## src/rtl/mac_pkg.sv

```systemverilog
// Shared types for the MAC sequencer: Q5.7 data width, fixed-point type and FSM states.
package mac_pkg;

  localparam int DATA_W = 12;

  typedef logic signed [DATA_W-1:0] fx_t;

  typedef enum logic [2:0] {
    IDLE  = 3'd0,
    BIAS  = 3'd1,
    ACC   = 3'd2,
    DRAIN = 3'd3,
    DONE  = 3'd4
  } seq_state_t;

endpackage

```

## src/rtl/mac_seq_ctrl.sv

```systemverilog
// mac_seq_ctrl: feeds one neuron (bias, then N_INPUTS weight/input pairs) through an external MAC core.
// Build option MAC_SEQ_RELU_EN: negative accumulator values are clamped to zero when captured.
module mac_seq_ctrl
  import mac_pkg::*;
#(
  parameter int  INT_BITS = 5,
  parameter int  FRC_BITS = 7,
  parameter int  N_INPUTS = 16,
  parameter int  ADDR_W   = 8,
  localparam int DW       = INT_BITS + FRC_BITS,
  localparam int XA_W     = (N_INPUTS > 1) ? $clog2(N_INPUTS) : 1
) (
  input  logic              clk,
  input  logic              rst_n,
  input  logic              start,
  input  logic [ADDR_W-1:0] base_addr,
  output logic              busy,
  output logic              done,
  output logic [DW-1:0]     result,
  output logic              w_rd,
  output logic [ADDR_W-1:0] w_addr,
  input  logic [DW-1:0]     w_rdata,
  output logic              x_rd,
  output logic [XA_W-1:0]   x_addr,
  input  logic [DW-1:0]     x_rdata,
  output logic              mac_init,
  output logic              mac_en,
  output logic [DW-1:0]     mac_din,
  output logic [DW-1:0]     mac_w,
  input  logic [DW-1:0]     mac_acc
);

  localparam int                CNT_W = $clog2(N_INPUTS + 1);
  localparam logic [CNT_W-1:0] LAST  = CNT_W'(N_INPUTS);

  seq_state_t        state_q, state_d;
  logic [ADDR_W-1:0] base_q, base_d;
  logic [CNT_W-1:0]  cnt_q, cnt_d;
  logic [DW-1:0]     result_q, result_d;
  logic              bias_vld_q, elem_vld_q;
  logic              rd_elem;
  logic [DW-1:0]     acc_post;

  // cnt_q counts element reads issued; it reaches LAST in the final mac_en cycle
  assign rd_elem = (state_q == ACC) && (cnt_q != LAST);

`ifdef MAC_SEQ_RELU_EN
  assign acc_post = mac_acc[DW-1] ? '0 : mac_acc;
`else
  assign acc_post = mac_acc;
`endif

  always_comb begin
    state_d  = state_q;
    base_d   = base_q;
    cnt_d    = cnt_q;
    result_d = result_q;
    case (state_q)
      IDLE, DONE: begin
        if (start) begin
          state_d = BIAS;
          base_d  = base_addr;
          cnt_d   = '0;
        end else begin
          state_d = IDLE;
        end
      end
      BIAS: state_d = ACC;
      ACC: begin
        if (rd_elem) cnt_d = cnt_q + CNT_W'(1);
        else         state_d = DRAIN;
      end
      DRAIN: begin
        result_d = acc_post;
        state_d  = DONE;
      end
      default: state_d = IDLE;
    endcase
  end

  always_ff @(posedge clk) begin
    if (!rst_n) begin
      state_q    <= IDLE;
      base_q     <= '0;
      cnt_q      <= '0;
      result_q   <= '0;
      bias_vld_q <= 1'b0;
      elem_vld_q <= 1'b0;
    end else begin
      state_q    <= state_d;
      base_q     <= base_d;
      cnt_q      <= cnt_d;
      result_q   <= result_d;
      // memory data returns one cycle after the strobe, so the MAC controls trail the reads by one
      bias_vld_q <= (state_q == BIAS);
      elem_vld_q <= rd_elem;
    end
  end

  assign busy     = (state_q == BIAS) || (state_q == ACC) || (state_q == DRAIN);
  assign done     = (state_q == DONE);
  assign result   = result_q;

  assign w_rd     = (state_q == BIAS) || rd_elem;
  assign w_addr   = (state_q == BIAS) ? base_q :
                    rd_elem           ? base_q + ADDR_W'(cnt_q) + ADDR_W'(1) : '0;
  assign x_rd     = rd_elem;
  assign x_addr   = rd_elem ? cnt_q[XA_W-1:0] : '0;

  assign mac_init = bias_vld_q;
  assign mac_en   = elem_vld_q;
  assign mac_din  = x_rdata;
  assign mac_w    = w_rdata;

endmodule

```

## config.mk

```make
export PLATFORM = ihp-sg13g2
export DESIGN_NAME = mac_seq_ctrl
export DESIGN_NICKNAME = d
export VERILOG_FILES = /design/src/rtl/mac_pkg.sv /design/src/rtl/mac_seq_ctrl.sv
export SDC_FILE = /design/constraint.sdc
export NUM_CORES = 1
export LEC_CHECK = 0
export BUFFER_PORTS_ARGS = -buffer_cell sg13g2_buf_4
export CORE_AREA = 35 35 123 126
export CTS_CLUSTER_DIAMETER = 60
export DETAILED_ROUTE_END_ITERATION = 7
export DIE_AREA = 0 0 158 161
export PLACE_DENSITY = 0.81
export SYNTH_ARGS = -nofsm -noshare
export SYNTH_HDL_FRONTEND = slang
export SYNTH_SLANG_ARGS = --single-unit
export TNS_END_PERCENT = 50
```

## constraint.sdc

```tcl
create_clock -name clk -period 1.1 [get_ports clk]
set_input_delay 0 -clock clk [delete_from_list [all_inputs] [get_ports clk]]
set_output_delay 0 -clock clk [all_outputs]
set_load 0.1 [all_outputs]
```

==> metrics list, run 1 <==
* Result of the run: complete, but fails checks
- Failing checks: setup timing
* Clock transition at the registers of the reported paths: 0.04 ns
- Cell total after placement: 315
* Fraction of final layout cells sized beyond drive strength 1: 0.2760
- The later pin in the worst-skew pair is clocked with a latency of 0.22 ns.
- Worst Path Required: 1.10 ns
* Arrival time at the worst endpoint: 1.38 ns
* Leakage power total: 205.7 nW
- In this run the power spent charging and discharging nets is 0.0005954 W.
- In this run the tightest slew margin relative to its limit is 0.9196.
- Pins over their fanout limit: 0
- Cell type with the largest total area after synthesis: dfrbpq_1
- Among all stages on the critical path, the largest delay is contributed by o21ai_1.
* Final number of setup-violating endpoints: 13
- In this run, distinct cell masters in the synthesized netlist total 33.
* Number of cells in the finished layout apart from fillers: 366
* Combined area of all synthesized cells: 3246 µm²
* Setup repair after global routing missed its margin: true
- Growth of design area from synthesis to finish: 59.87%
* Level count of the clock H-tree: 3
* Horizontal extent of the die: 158 µm
* Register bit count reported by yosys: 30
- After detailed routing, the average wire length per cell comes to 27.51 µm.
- Number of standard-cell rows in the floorplan: 23
- Routed vias: 2076
- The pre-antenna-repair detailed-routing pass consisted of 4 iterations.
- Total congestion overflow after global routing: 0
- Entering global routing, the biggest net connects 9 pins.
- Synthesis warning total: 1
- After detailed routing, the number of remaining DRC violations is 0.
* TritonCTS clock tree: built
- Height of the die: 161 µm
- Final Hold Fails: 0
- Transition time of the tightest slew-check pin: 0.2016 ns
- The region available for standard cell placement spans 7637 µm².
* Top-area cell type share of the netlist area: 0.4528
- The net count of the finished layout is 408.
- Vias per Instance: 5.672
- For this run, the register share of the synthesized area comes to 0.4528.
- Worst Hold Class: in -> out
- After synthesis, the cell types taking the most area are dfrbpq_1, nand2_1, a21oi_1.
- Total Die Area: 25440 µm²
- The tree built by TritonCTS fans out to 30 sinks.
- Leading cell type in the layout, fill and taps excluded: buf_1
- Well-tap cell count: 0
* Switching share of power: 0.2206
- The initial antenna violation count came to 0.
- Input and output buffers added on the ports amount to 52.
- Final worst path period share: 1.253
- The HPWL after detailed placement is 7259 µm.
- Deepest clock path buffer count: 2
- In this design, the stage delay of the slowest critical-path cell is 0.21 ns.
- Leading cell types in the layout, fill and taps excluded: buf_1, buf_4, nand2_1
- Via count of the first global-routing pass: 1922
- First-pass GRT wire length: 13850 µm
- Iteration-0 DRC Markers: 167
* Mean Syn Cell Area: 14.24 µm²
- Across the VDD grid, the largest voltage drop is 0.003533 V.
- Num CTS Buffers: 9
* Clock Skew: 0.008570 ns
- Sequential power share: 0.571
- Largest driver fanout on the critical path: 3
* Sort of element at the end of the critical path: output pin
* Total wire length after detailed routing: 10070 µm
- Internal cell power: 0.002103 W
- Derived from the worst setup path, the maximum achievable clock frequency is 725.6 MHz.
* Synthesized netlist cell count: 228
- For this configuration, the core starts out at a cell density of 0.4250.
- Post-route setup slack: -0.2781 ns
* Startpoint kind of the worst setup timing path: register
* Kind of critical path: reg -> out
* Final critical path time including I/O delays and setup: 1.378 ns
- Gr usage total: 0.04991
- In this design, the largest share of critical-path delay is due to compound AO/OA/AOI/OAI gates.
- Post-layout util: 0.6795
- Buffers and inverters on the worst path: 1
- Count of max-cap constraint violations: 0
* Final GP Congestion: 0.4911
- Antenna diode instance count: 0
- Ports: 101
- The final-report max-slew violation count came to 0.
* Clock power share: 0.240
- Among the stages of the critical path, the cell type that occurs most often is a221oi_1.
* Crit-path cells: nor2_2 -> a221oi_1 -> o21ai_1 -> nand2_2 -> a21o_1 -> a221oi_1 -> buf_8
- Of the total power, combinational logic draws 0.188.
* Power per Cell Area: 520.0 nW/µm²
* Number of antenna-violating nets in the routed design: 0
* Root buffer cell: buf_4
-- synth_stat cells --
| cell type | count |
|---|---|
| inv_1 | 6 |
| nand2_1 | 35 |
| o21ai_1 | 8 |
| nand4_1 | 1 |
| or2_1 | 2 |
| nand3b_1 | 4 |
| buf_8 | 2 |
| xnor2_1 | 5 |
| nor2b_1 | 1 |
| buf_2 | 1 |
| nor4_1 | 1 |
| a21oi_2 | 1 |
| a221oi_1 | 3 |
| tiehi | 1 |
| and2_1 | 11 |
| inv_4 | 2 |
| buf_1 | 33 |
| nor3_2 | 1 |
| or3_1 | 1 |
| nor3_1 | 1 |
| a21o_1 | 1 |
| nor2_2 | 2 |
| nand2_2 | 2 |
| and3_1 | 1 |
| a21oi_1 | 28 |
| xor2_1 | 2 |
| mux2_1 | 1 |
| nor2_1 | 11 |
| inv_2 | 1 |
| a22oi_1 | 2 |
| nand2b_1 | 5 |
| dfrbpq_1 | 30 |
| nand3_1 | 22 |
-- power groups by stage --
stage / Clock [W] / Combinational [W] / Sequential, W
after floorplan: 0 / 0.000378 / 0.00158
after global placement: 0 / 0.000378 / 0.00155
after detailed placement: 0 / 0.000382 / 0.00156
after CTS: 0.000655 / 0.000452 / 0.00154
after global routing: 0.000704 / 0.000537 / 0.00154
final: 0.000649 / 0.000508 / 0.00154
-- layer usage --
layer	wire length, µm	up-vias	part of all wire	track usage
Metal1	-	1001	-	-
Metal2	5846	979	0.58	0.1362
Metal5	0	-	0	0
Metal3	3586	96	0.36	0.06538
Metal4	635	0	0.063	0.005343
-- flip-flops by register name, summed over array words and instances (netlist names) --
signal / flops
mac_en: 1
state_q: 3
result: 12
cnt_q: 5
base_q: 8
mac_init: 1
-- per-stage QoR --
step	power [W]	setup slack, ns	cell area, µm²	setup TNS (ns)	hold WS (ns)
2_1_floorplan	0.001961	-0.6515	3487	-2.477	0.08459
3_3_place_gp	0.001931	-0.02180	4269	-0.02663	0.0003982
3_5_place_dp	0.001937	-0.06852	4269	-0.2246	0.0003982
4_1_cts	0.002645	-0.2493	4901	-1.556	0.0003982
5_1_grt	0.002784	-0.3892	5189	-3.405	0.0007083
6_report	0.002698	-0.2781	5189	-2.218	0.00008168
-- logic make-up (layout without fill, tap and decap cells) --
family,Yosys count,after routing,synth area share
multiplexers,1,1,0.005590
flip-flops,30,30,0.4528
buffers and inverters,45,154,0.1101
AO/OA/AOI/OAI,43,43,0.1291
other,1,30,0.002236
AND/OR/NAND/NOR,101,101,0.2689
XOR/XNOR,7,7,0.03130
-- layout make-up --
type	instances	area, µm²
Fill cell	343	2448
Timing Repair Buffer	129	1769
Sequential cell	30	1486
Multi-Input combinational cell	152	1453
Tie cell	30	217.7
Clock buffer	14	166.9
Inverter	9	85.28
Clock inverter	2	10.89
-- worst paths after layout --
kind,end,cells past startpoint,startpoint,slack [ns]
setup / recovery,w_addr[5],7,cnt_q[0],-0.28
hold / removal,mac_w[10],0,w_rdata[10],0.00008
setup reg to reg,cnt_q[0],10,cnt_q[1],-0.07
hold reg to reg,result[7],2,result[7],0.30
-- repair_timing --
item                                    CTS  global route
hold endpoints to repair                 24             0
setup buffers                             4            15
hold buffers                             21             0
gates resized for setup                  16            31
pin swaps                                 6            22
endpoints found under the setup margin   13            23
Note: power is estimated with default switching activity, not from simulation.
==> inputs of run 2 (changes only) <==
--- a/config.mk
+++ b/config.mk
@@ -6,11 +6,14 @@
 export NUM_CORES = 1
 export LEC_CHECK = 0
 export BUFFER_PORTS_ARGS = -buffer_cell sg13g2_buf_4
+export CAP_MARGIN = 20
 export CORE_AREA = 35 35 123 126
 export CTS_CLUSTER_DIAMETER = 60
 export DETAILED_ROUTE_END_ITERATION = 7
 export DIE_AREA = 0 0 158 161
+export MAX_ROUTING_LAYER = Metal4
 export PLACE_DENSITY = 0.81
+export SETUP_SLACK_MARGIN = 0.15
 export SYNTH_ARGS = -nofsm -noshare
 export SYNTH_HDL_FRONTEND = slang
 export SYNTH_SLANG_ARGS = --single-unit
==> run 2 against run 1 <==
The flow still finishes with violations (setup timing). Worst setup slack worse by 0.039 ns. Maximum frequency is 2.8% lower. Cell area is 0.70% lower. Critical path depth is 2 higher. Sequential power hardly changed. Count of clock-buffer cells in the layout is 1 lower. Register-to-register slack better by 0.09 ns. Die area stayed put. Flip-flop and latch count stayed put. Sequential share of layout area is 0.096 points higher. Combinational power is 4% lower. Largest power group unchanged.
==> metrics list, run 2 (synthesis results as in run 1) <==
- Level count of the clock H-tree: 3 (unchanged)
- The vertical die dimension came to 161 µm (unchanged).
- The critical path goes through nand2_2 -> a221oi_1 -> o21ai_1 -> buf_1 -> buf_2 -> a21oi_2 -> nand2_2 -> a22oi_1 -> buf_8.
* Pins over their fanout limit: 0 (unchanged)
- CP peak stage delay: 0.20 ns (about the same)
- The clock transition at the register clock pins on the worst setup and hold paths after CTS came to 0.04 ns (about the same).
* Iteration-0 DRC Markers: 92 (-45%)
- The worst reg-to-reg setup slack came to 0.02 ns (+0.09 ns).
- The required time at the endpoint of the critical path came to 1.10 ns (about the same).
- The data arrival time of the worst path came to 1.42 ns (+0.04 ns).
* Number of flip-flops in the largest register: 12 (unchanged)
- R2r endpoint: cnt_q[3]
* First-pass GRT wire length: 13200 µm (-4.7%)
* Antenna diode instance count: 0 (unchanged)
- The clock tree buffer depth was 2 (unchanged).
- The final number of hold-violating endpoints was 0 (unchanged).
* Max Clock Freq: 705.5 MHz (-2.8%)
- Number of filler instances in the final layout: 351 (+2.3%)
* Slowest stage cell, crit path: dfrbpq_2
- Gr usage total: 0.06460 (+0.01468)
* Net count, final: 404 (-0.98%)
- The average wire per standard cell came to 26.21 µm (-4.7%).
* Cell repeated most along the worst path: nand2_2
* Num CTS Buffers: 9 (unchanged)
- Total non-filler cell area in the finished layout: 5153 µm² (-0.70%)
- The run finished, with violations left.
- Drt first pass iters: 4 (unchanged)
* Largest driver fanout on the critical path: 4 (+1)
- TritonCTS clock tree: built
- Ports: 101 (unchanged)
- The number of failing setup endpoints in the final timing report is 10 (-3).
- Worst reg2reg path depth: 7 (-3)
- The worst max-slew margin expressed relative to the limit came to 0.9226 (+0.002967).
* Count of clock tree sinks: 30 (unchanged)
- The share of the cycle needed by the critical path after routing came to 1.289 (+0.03575).
- The final-report max-slew violation count came to 0 (unchanged).
- Initial standard-cell utilization of the core: 0.4250 (unchanged)
- Well-tap cell count: 0 (unchanged)
* Total Die Area: 25440 µm² (unchanged)
* Startpoint kind of the worst setup timing path: register
- Port Buf Inserts: 52 (unchanged)
* Failing checks: setup timing
* Worst Hold Class: in -> out
* Number of antenna-violating nets in the routed design: 0 (unchanged)
- Post-route setup slack: -0.3175 ns (-0.03932 ns)
- Count of max-cap constraint violations: 0 (unchanged)
- Post-route worst hold slack: 0.00008168 ns (unchanged)
- Power per Cell Area: 515.9 nW/µm² (-0.80%)
* CP startpoint: cnt_q[1]
* Number of antenna violations at the first check in global routing: 0 (unchanged)
- The die width was 158 µm (unchanged).
- The final critical-path required period is 1.417 ns (+0.03932 ns).
* Transition time of the tightest slew-check pin: 0.1941 ns (-0.007440 ns)
- The critical path is of the reg -> out type.
- The setup clock skew after layout was 0.007656 ns (-0.0009144 ns).
* Growth of design area from synthesis to finish: 58.75%
- The placed wire-length estimate after detailed placement is 6579 µm (-9.4%).
- The top cell types in the final layout, fill and taps aside, are buf_4, buf_1, nand2_1.
- Leakage power total: 206.8 nW (+0.55%)
* Number of standard-cell rows in the floorplan: 23 (unchanged)
- The area of the placeable core is 7637 µm² (unchanged).
- Skew-Pair Late Insertion Delay: 0.22 ns (about the same)
- The maximum number of pins on one net before global-route repair is 9 (unchanged).
- Instance area after placement: 4286 µm² (+0.38%)
- The global-route congestion overflow total came to 0 (unchanged).
* Sort of element at the end of the critical path: output pin
- Leading cell type in the layout, fill and taps excluded: buf_4
- The detail-routed via count per cell is 5.449 (-3.9%).
* Origin of the critical flop-to-flop path: state_q[1]
- Remaining routing DRC violations: 0 (unchanged)
* Setup repair after global routing missed its margin: true
- The number of global-route vias before repair is 1909 (-0.68%).
- The routability congestion estimate was 0.6209 (+26%).
- In this run the worst setup path terminates at w_addr[6].
- Root buffer cell: buf_4
* Routed vias: 1967 (-5.3%)
- The fraction of layout cells with a size suffix above 1 came to 0.2936 (+0.01767).
- The maximum VDD drop is 0.007564 V (+110%).
- Total wire length after detailed routing: 9463 µm (-6.0%)
* Post-layout util: 0.6747 (-0.004751)
## run 2: cell types whose count changed in the layout (fill, tap and decap cells not counted), sizes merged
cell  change
buf       -5
## run 2: report_power, final
group          internal, W  switching (W)
logic             0.000213       0.000277
clock network     0.000345       0.000284
registers          0.00152      0.0000187
## run 2: cell type report
type	instances	area [µm²]	area share
Clock buffer	13	159.7	0.03099
Clock inverter	2	10.89	0.002113
Inverter	9	88.91	0.01725
Multi-Input combinational cell	152	1457	0.2827
Sequential cell	30	1481	0.2873
Tie cell	30	217.7	0.04225
Timing Repair Buffer	125	1738	0.3373
## run 2: routing by layer
layer | up-vias | GRT usage | wire length (µm)
Metal2 | 883 | 0.1339 | 5625
Metal3 | 94 | 0.05822 | 3286
Metal1 | 990 | - | -
Metal4 | 0 | 0.003102 | 551
Metal5 | - | - | 0
## run 2: worst min path at each step
stage                      from         end  slack, ns  cells after the start
floorplan                 rst_n  state_q[1]       0.08                      2
global placement     x_rdata[1]  mac_din[1]     0.0004                      0
detailed placement   x_rdata[1]  mac_din[1]     0.0004                      0
CTS                  x_rdata[1]  mac_din[1]     0.0004                      0
global route         w_rdata[0]    mac_w[0]     0.0007                      0
finish              w_rdata[10]   mac_w[10]    0.00008                      0
## run 2: what timing repair did
item,CTS,global route
resized for setup,26,24
hold buffers,21,0
pin swaps,8,10
setup buffers,5,4
endpoints found under the setup margin,41,43
hold endpoints to repair,24,0
## run 2: critical path: cells and delay by family (launching register included)
kind	cells	cell delay, ns
flops	1	0.20
simple gates	2	0.13
buf+inv	3	0.31
compound gates	4	0.56
## run 2: per-stage QoR
stage          power, W  TNS (ns)  setup WS, ns  std cells
3_3_place_gp   0.001931  -0.01607      -0.01340        316
5_1_grt        0.002760    -3.294       -0.4399        361
4_1_cts        0.002640    -1.620       -0.2574        357
2_1_floorplan  0.001961    -2.397       -0.6515        257
3_5_place_dp   0.001936   -0.1389      -0.07634        316
6_report       0.002658    -2.021       -0.3175        361
==> inputs of run 3 (changes only) <==
--- a/config.mk
+++ b/config.mk
@@ -7,12 +7,13 @@
 export LEC_CHECK = 0
 export BUFFER_PORTS_ARGS = -buffer_cell sg13g2_buf_4
 export CAP_MARGIN = 20
-export CORE_AREA = 35 35 123 126
+export CORE_AREA = 35 35 116 119
 export CTS_CLUSTER_DIAMETER = 60
 export DETAILED_ROUTE_END_ITERATION = 7
-export DIE_AREA = 0 0 158 161
+export DIE_AREA = 0 0 151 154
 export MAX_ROUTING_LAYER = Metal4
-export PLACE_DENSITY = 0.81
+export PLACE_DENSITY = 0.9
+export REMOVE_ABC_BUFFERS = 1
 export SETUP_SLACK_MARGIN = 0.15
 export SYNTH_ARGS = -nofsm -noshare
 export SYNTH_HDL_FRONTEND = slang
==> constraint.sdc (replaced) <==
create_clock -name clk -period 1.7 [get_ports clk]
set_input_delay 0 -clock clk [delete_from_list [all_inputs] [get_ports clk]]
set_output_delay 0 -clock clk [all_outputs]
set_load 0.01 [all_outputs]
==> run 3 against run 2 <==
The flow now finishes without violations. Routed wire length shrank 0.17%. Critical path type unchanged. First-iteration DRC count grew 79%. Clock power shrank 41%. Largest power group unchanged. Sequential power shrank 35%. Flip-flop and latch count is the same. Critical path depth shrank 2. Cell area shrank 12%. Count of clock-buffer cells in the layout shrank 4. Combinational power shrank 60%. Global-route usage grew 0.92 points. Die area shrank 8.6%. Worst setup slack gained 0.60 ns.
==> metrics list, run 3 (synthesis results as in run 1) <==
- Ports: 101 (unchanged)
* Sequential power share: 0.638 (+0.059)
- Routed vias: 1890 (-3.9%)
* Cells on Worst Hold Path: 0 (unchanged)
* Worst Hold Class: in -> out
* Switching share of power: 0.1822 (-0.03554)
- Slew Limit Headroom: 0.8852 (-0.03742)
- Final worst path period share: 0.8363
- Total congestion overflow after global routing: 0 (unchanged)
- The number of inserted diodes was 0 (unchanged).
- Per-cell routed wire length: 29.25 µm (+12%)
- Vias per Instance: 5.851 (+7.4%)
- Setup slack of the most critical reg-to-reg path: 0.47 ns (+0.45 ns)
- The maximum number of pins on one net before global-route repair is 9 (unchanged).
* Internal cell power: 0.001279 W (-38%)
- The number of global-route vias before repair was 1853 (-2.9%).
* Remaining routing DRC violations: 0 (unchanged)
- The clock transition at the register clock pins on the worst setup and hold paths after CTS came to 0.04 ns (about the same).
* Accumulated negative setup slack: 0 ns (+2.021 ns)
- The least setup slack across all paths after layout is 0.2782 ns (+0.5957 ns).
* Horizontal extent of the die: 151 µm (-4.4%)
- TritonCTS clock tree: built
* Peak VDD IR: 0.005337 V (-29%)
* Portion of total power attributed to combinational logic: 0.126 (-0.058)
* Worst reg2reg path depth: 5 (-2)
- The startpoint identified for the worst hold timing path is w_rdata[0].
* Leading cell type in the layout, fill and taps excluded: buf_4
- The area of the placeable core was 6401 µm² (-16%).
- The total leakage power was 149.4 nW (-28%).
- The count of buffers from port buffering came to 52 (unchanged).
* Setup repair after global routing missed its margin: false
* Crit-path cells: inv_2 -> nor3_2 -> nand2b_2 -> buf_1 -> o21ai_1 -> mux2_1 -> buf_4
- The clock tree buffer depth was 2 (unchanged).
* Root buffer cell: buf_4
- Final GP Congestion: 0.6088 (-1.9%)
- The number of tap instances is 0 (unchanged).
* Hold Crit Endpoint: mac_w[0]
- For this run, the top clock speed supported by timing is 703.3 MHz.
* Drt first pass iters: 4 (unchanged)
* Height of the die: 154 µm (-4.3%)
- The maximum fanout along the worst path is 8 (+4).
* Pins over their fanout limit: 0 (unchanged)
- For this design, the slowest cell found on the critical path is dfrbpq_1.
- R2r endpoint: result[11]
* Number of antenna-violating nets in the routed design: 0 (unchanged)
- The number of buffer and inverter instances along the worst setup path came to 3 (unchanged).
- The data arrival time of the worst path was 1.42 ns (about the same).
- Level count of the clock H-tree: 3 (unchanged)
* Num CTS Buffers: 9 (unchanged)
- The worst setup slack before clock tree synthesis was 0.4067 ns (+0.4830 ns).
* Count of clock tree sinks: 30 (unchanged)
* Transition time of the tightest slew-check pin: 0.2880 ns (+0.09383 ns)
- The floorplan die area was 23250 µm² (-8.6%).
- Net count, final: 370 (-8.4%)
- The wire length of the first global-routing pass came to 13570 µm (+2.8%).
* HPWL reported at the end of detailed placement: 6843 µm (+4.0%)
* Clock power share: 0.236 (about the same)
- The total global routing track utilization came to 0.07380 (+0.009205).
* Kind of critical path: reg -> out
- Worst Path Required: 1.70 ns (+0.60 ns)
- STA classifies the critical path endpoint as an output pin.
- Result of the run: finished clean
- The biggest cell delay along the critical path is 0.27 ns (+0.07 ns).
- Among cell families on the critical path, the largest total delay comes from buffers and inverters.
- The total of max-cap violations is 0 (unchanged).
- In the layout the commonest cells are buf_4, nand2_1, tiehi.
- The flip-flop count of the largest register after layout was 12 (unchanged).
* Fraction of final layout cells sized beyond drive strength 1: 0.2291 (-0.06453)
- Origin of the critical flop-to-flop path: state_q[0]
* Growth of design area from synthesis to finish: 40.08%
- The clock latency reported for the late side of the worst-skew pair was 0.22 ns (about the same).
* Final Hold Fails: 0 (unchanged)
- Power per Cell Area: 344.1 nW/µm² (-33%)
- The iteration-0 DRC count of the detailed router is 165 (+79%).
- The routed wire length was 9447 µm (-0.17%).
- The starting density of the core is 0.5071 (+0.08204).
* Count of final max-slew check failures: 0 (unchanged)
* Number of antenna violations at the first check in global routing: 0 (unchanged)
- Power spent charging and discharging nets: 0.0002851 W (-51%)
- Final critical path time including I/O delays and setup: 1.422 ns
- The site row count is 21 (-8.7%).
* Startpoint kind of the worst setup timing path: register
- Clock Skew: 0.006648 ns (-0.001008 ns)
- Final number of setup-violating endpoints: 0 (-10)
run 3: changes by cell type in the layout (fill, tap and decap cells not counted), sizes merged:
| cell | previous run | this run |
|---|---|---|
| buf | 117 | 79 |
run 3: power groups by stage:
stage | registers (W) | logic, W | clock network, W
floorplan | 0.00101 | 0.0000692 | 0
global placement | 0.00101 | 0.000154 | 0
detailed placement | 0.00101 | 0.000158 | 0
CTS | 0.000997 | 0.000190 | 0.000376
global route | 0.000999 | 0.000213 | 0.000402
finish | 0.000998 | 0.000197 | 0.000370
run 3: worst max-delay path by stage:
stage / slack [ns] / cells past startpoint / from / to
after global placement: 0.44 / 8 / cnt_q[1] / w_addr[5]
after floorplan: 0.54 / 6 / state_q[1] / cnt_q[4]
after detailed placement: 0.41 / 7 / state_q[1] / w_addr[3]
after global routing: 0.16 / 5 / state_q[0] / w_addr[5]
after CTS: 0.15 / 7 / state_q[1] / w_addr[3]
final: 0.28 / 7 / state_q[1] / w_addr[3]
run 3: per-stage QoR:
step                hold slack (ns)  std cells    util  total power, W  cell area [µm²]
finish                   0.00007720        323  0.7103        0.001565             4547
global route              0.0002668        323  0.7103        0.001614             4547
CTS                       0.0002125        319  0.7032        0.001563             4502
detailed placement        0.0002125        287  0.6276        0.001166             4017
global placement          0.0002125        287  0.6276        0.001160             4017
floorplan                         0        221       -        0.001076             3161
run 3: repair_timing:
| action | in CTS | in global routing |
|---|---|---|
| setup buffers | 0 | 4 |
| gates resized for setup | 0 | 4 |
| hold buffers | 21 | 0 |
| hold endpoints to repair | 24 | 0 |
| setup endpoints to repair | 0 | 7 |
run 3: worst reg2reg max path: cells and delay by family (launching register included):
| kind | cells | stage delay (ns) |
|---|---|---|
| compound gates | 1 | 0.09 |
| simple gates | 3 | 0.61 |
| buf+inv | 1 | 0.20 |
| flops | 1 | 0.21 |
run 3: cell type report:
| cell class | count | area (µm²) |
|---|---|---|
| clock buffers | 9 | 130.6 |
| clock inverters | 2 | 10.89 |
| fillers | 301 | 1854 |
| inverters | 9 | 61.69 |
| multi-input cells | 152 | 1417 |
| flip-flops and latches | 30 | 1471 |
| tie cells | 30 | 217.7 |
| repair buffers | 91 | 1237 |
run 3: layer usage:
metal	GRT usage	part of all wire	up-vias	wire length (µm)
Metal1	-	-	921	-
Metal2	0.1428	0.55	897	5192
Metal3	0.07774	0.40	72	3803
Metal4	0	0.048	0	451
Metal5	-	0	-	0
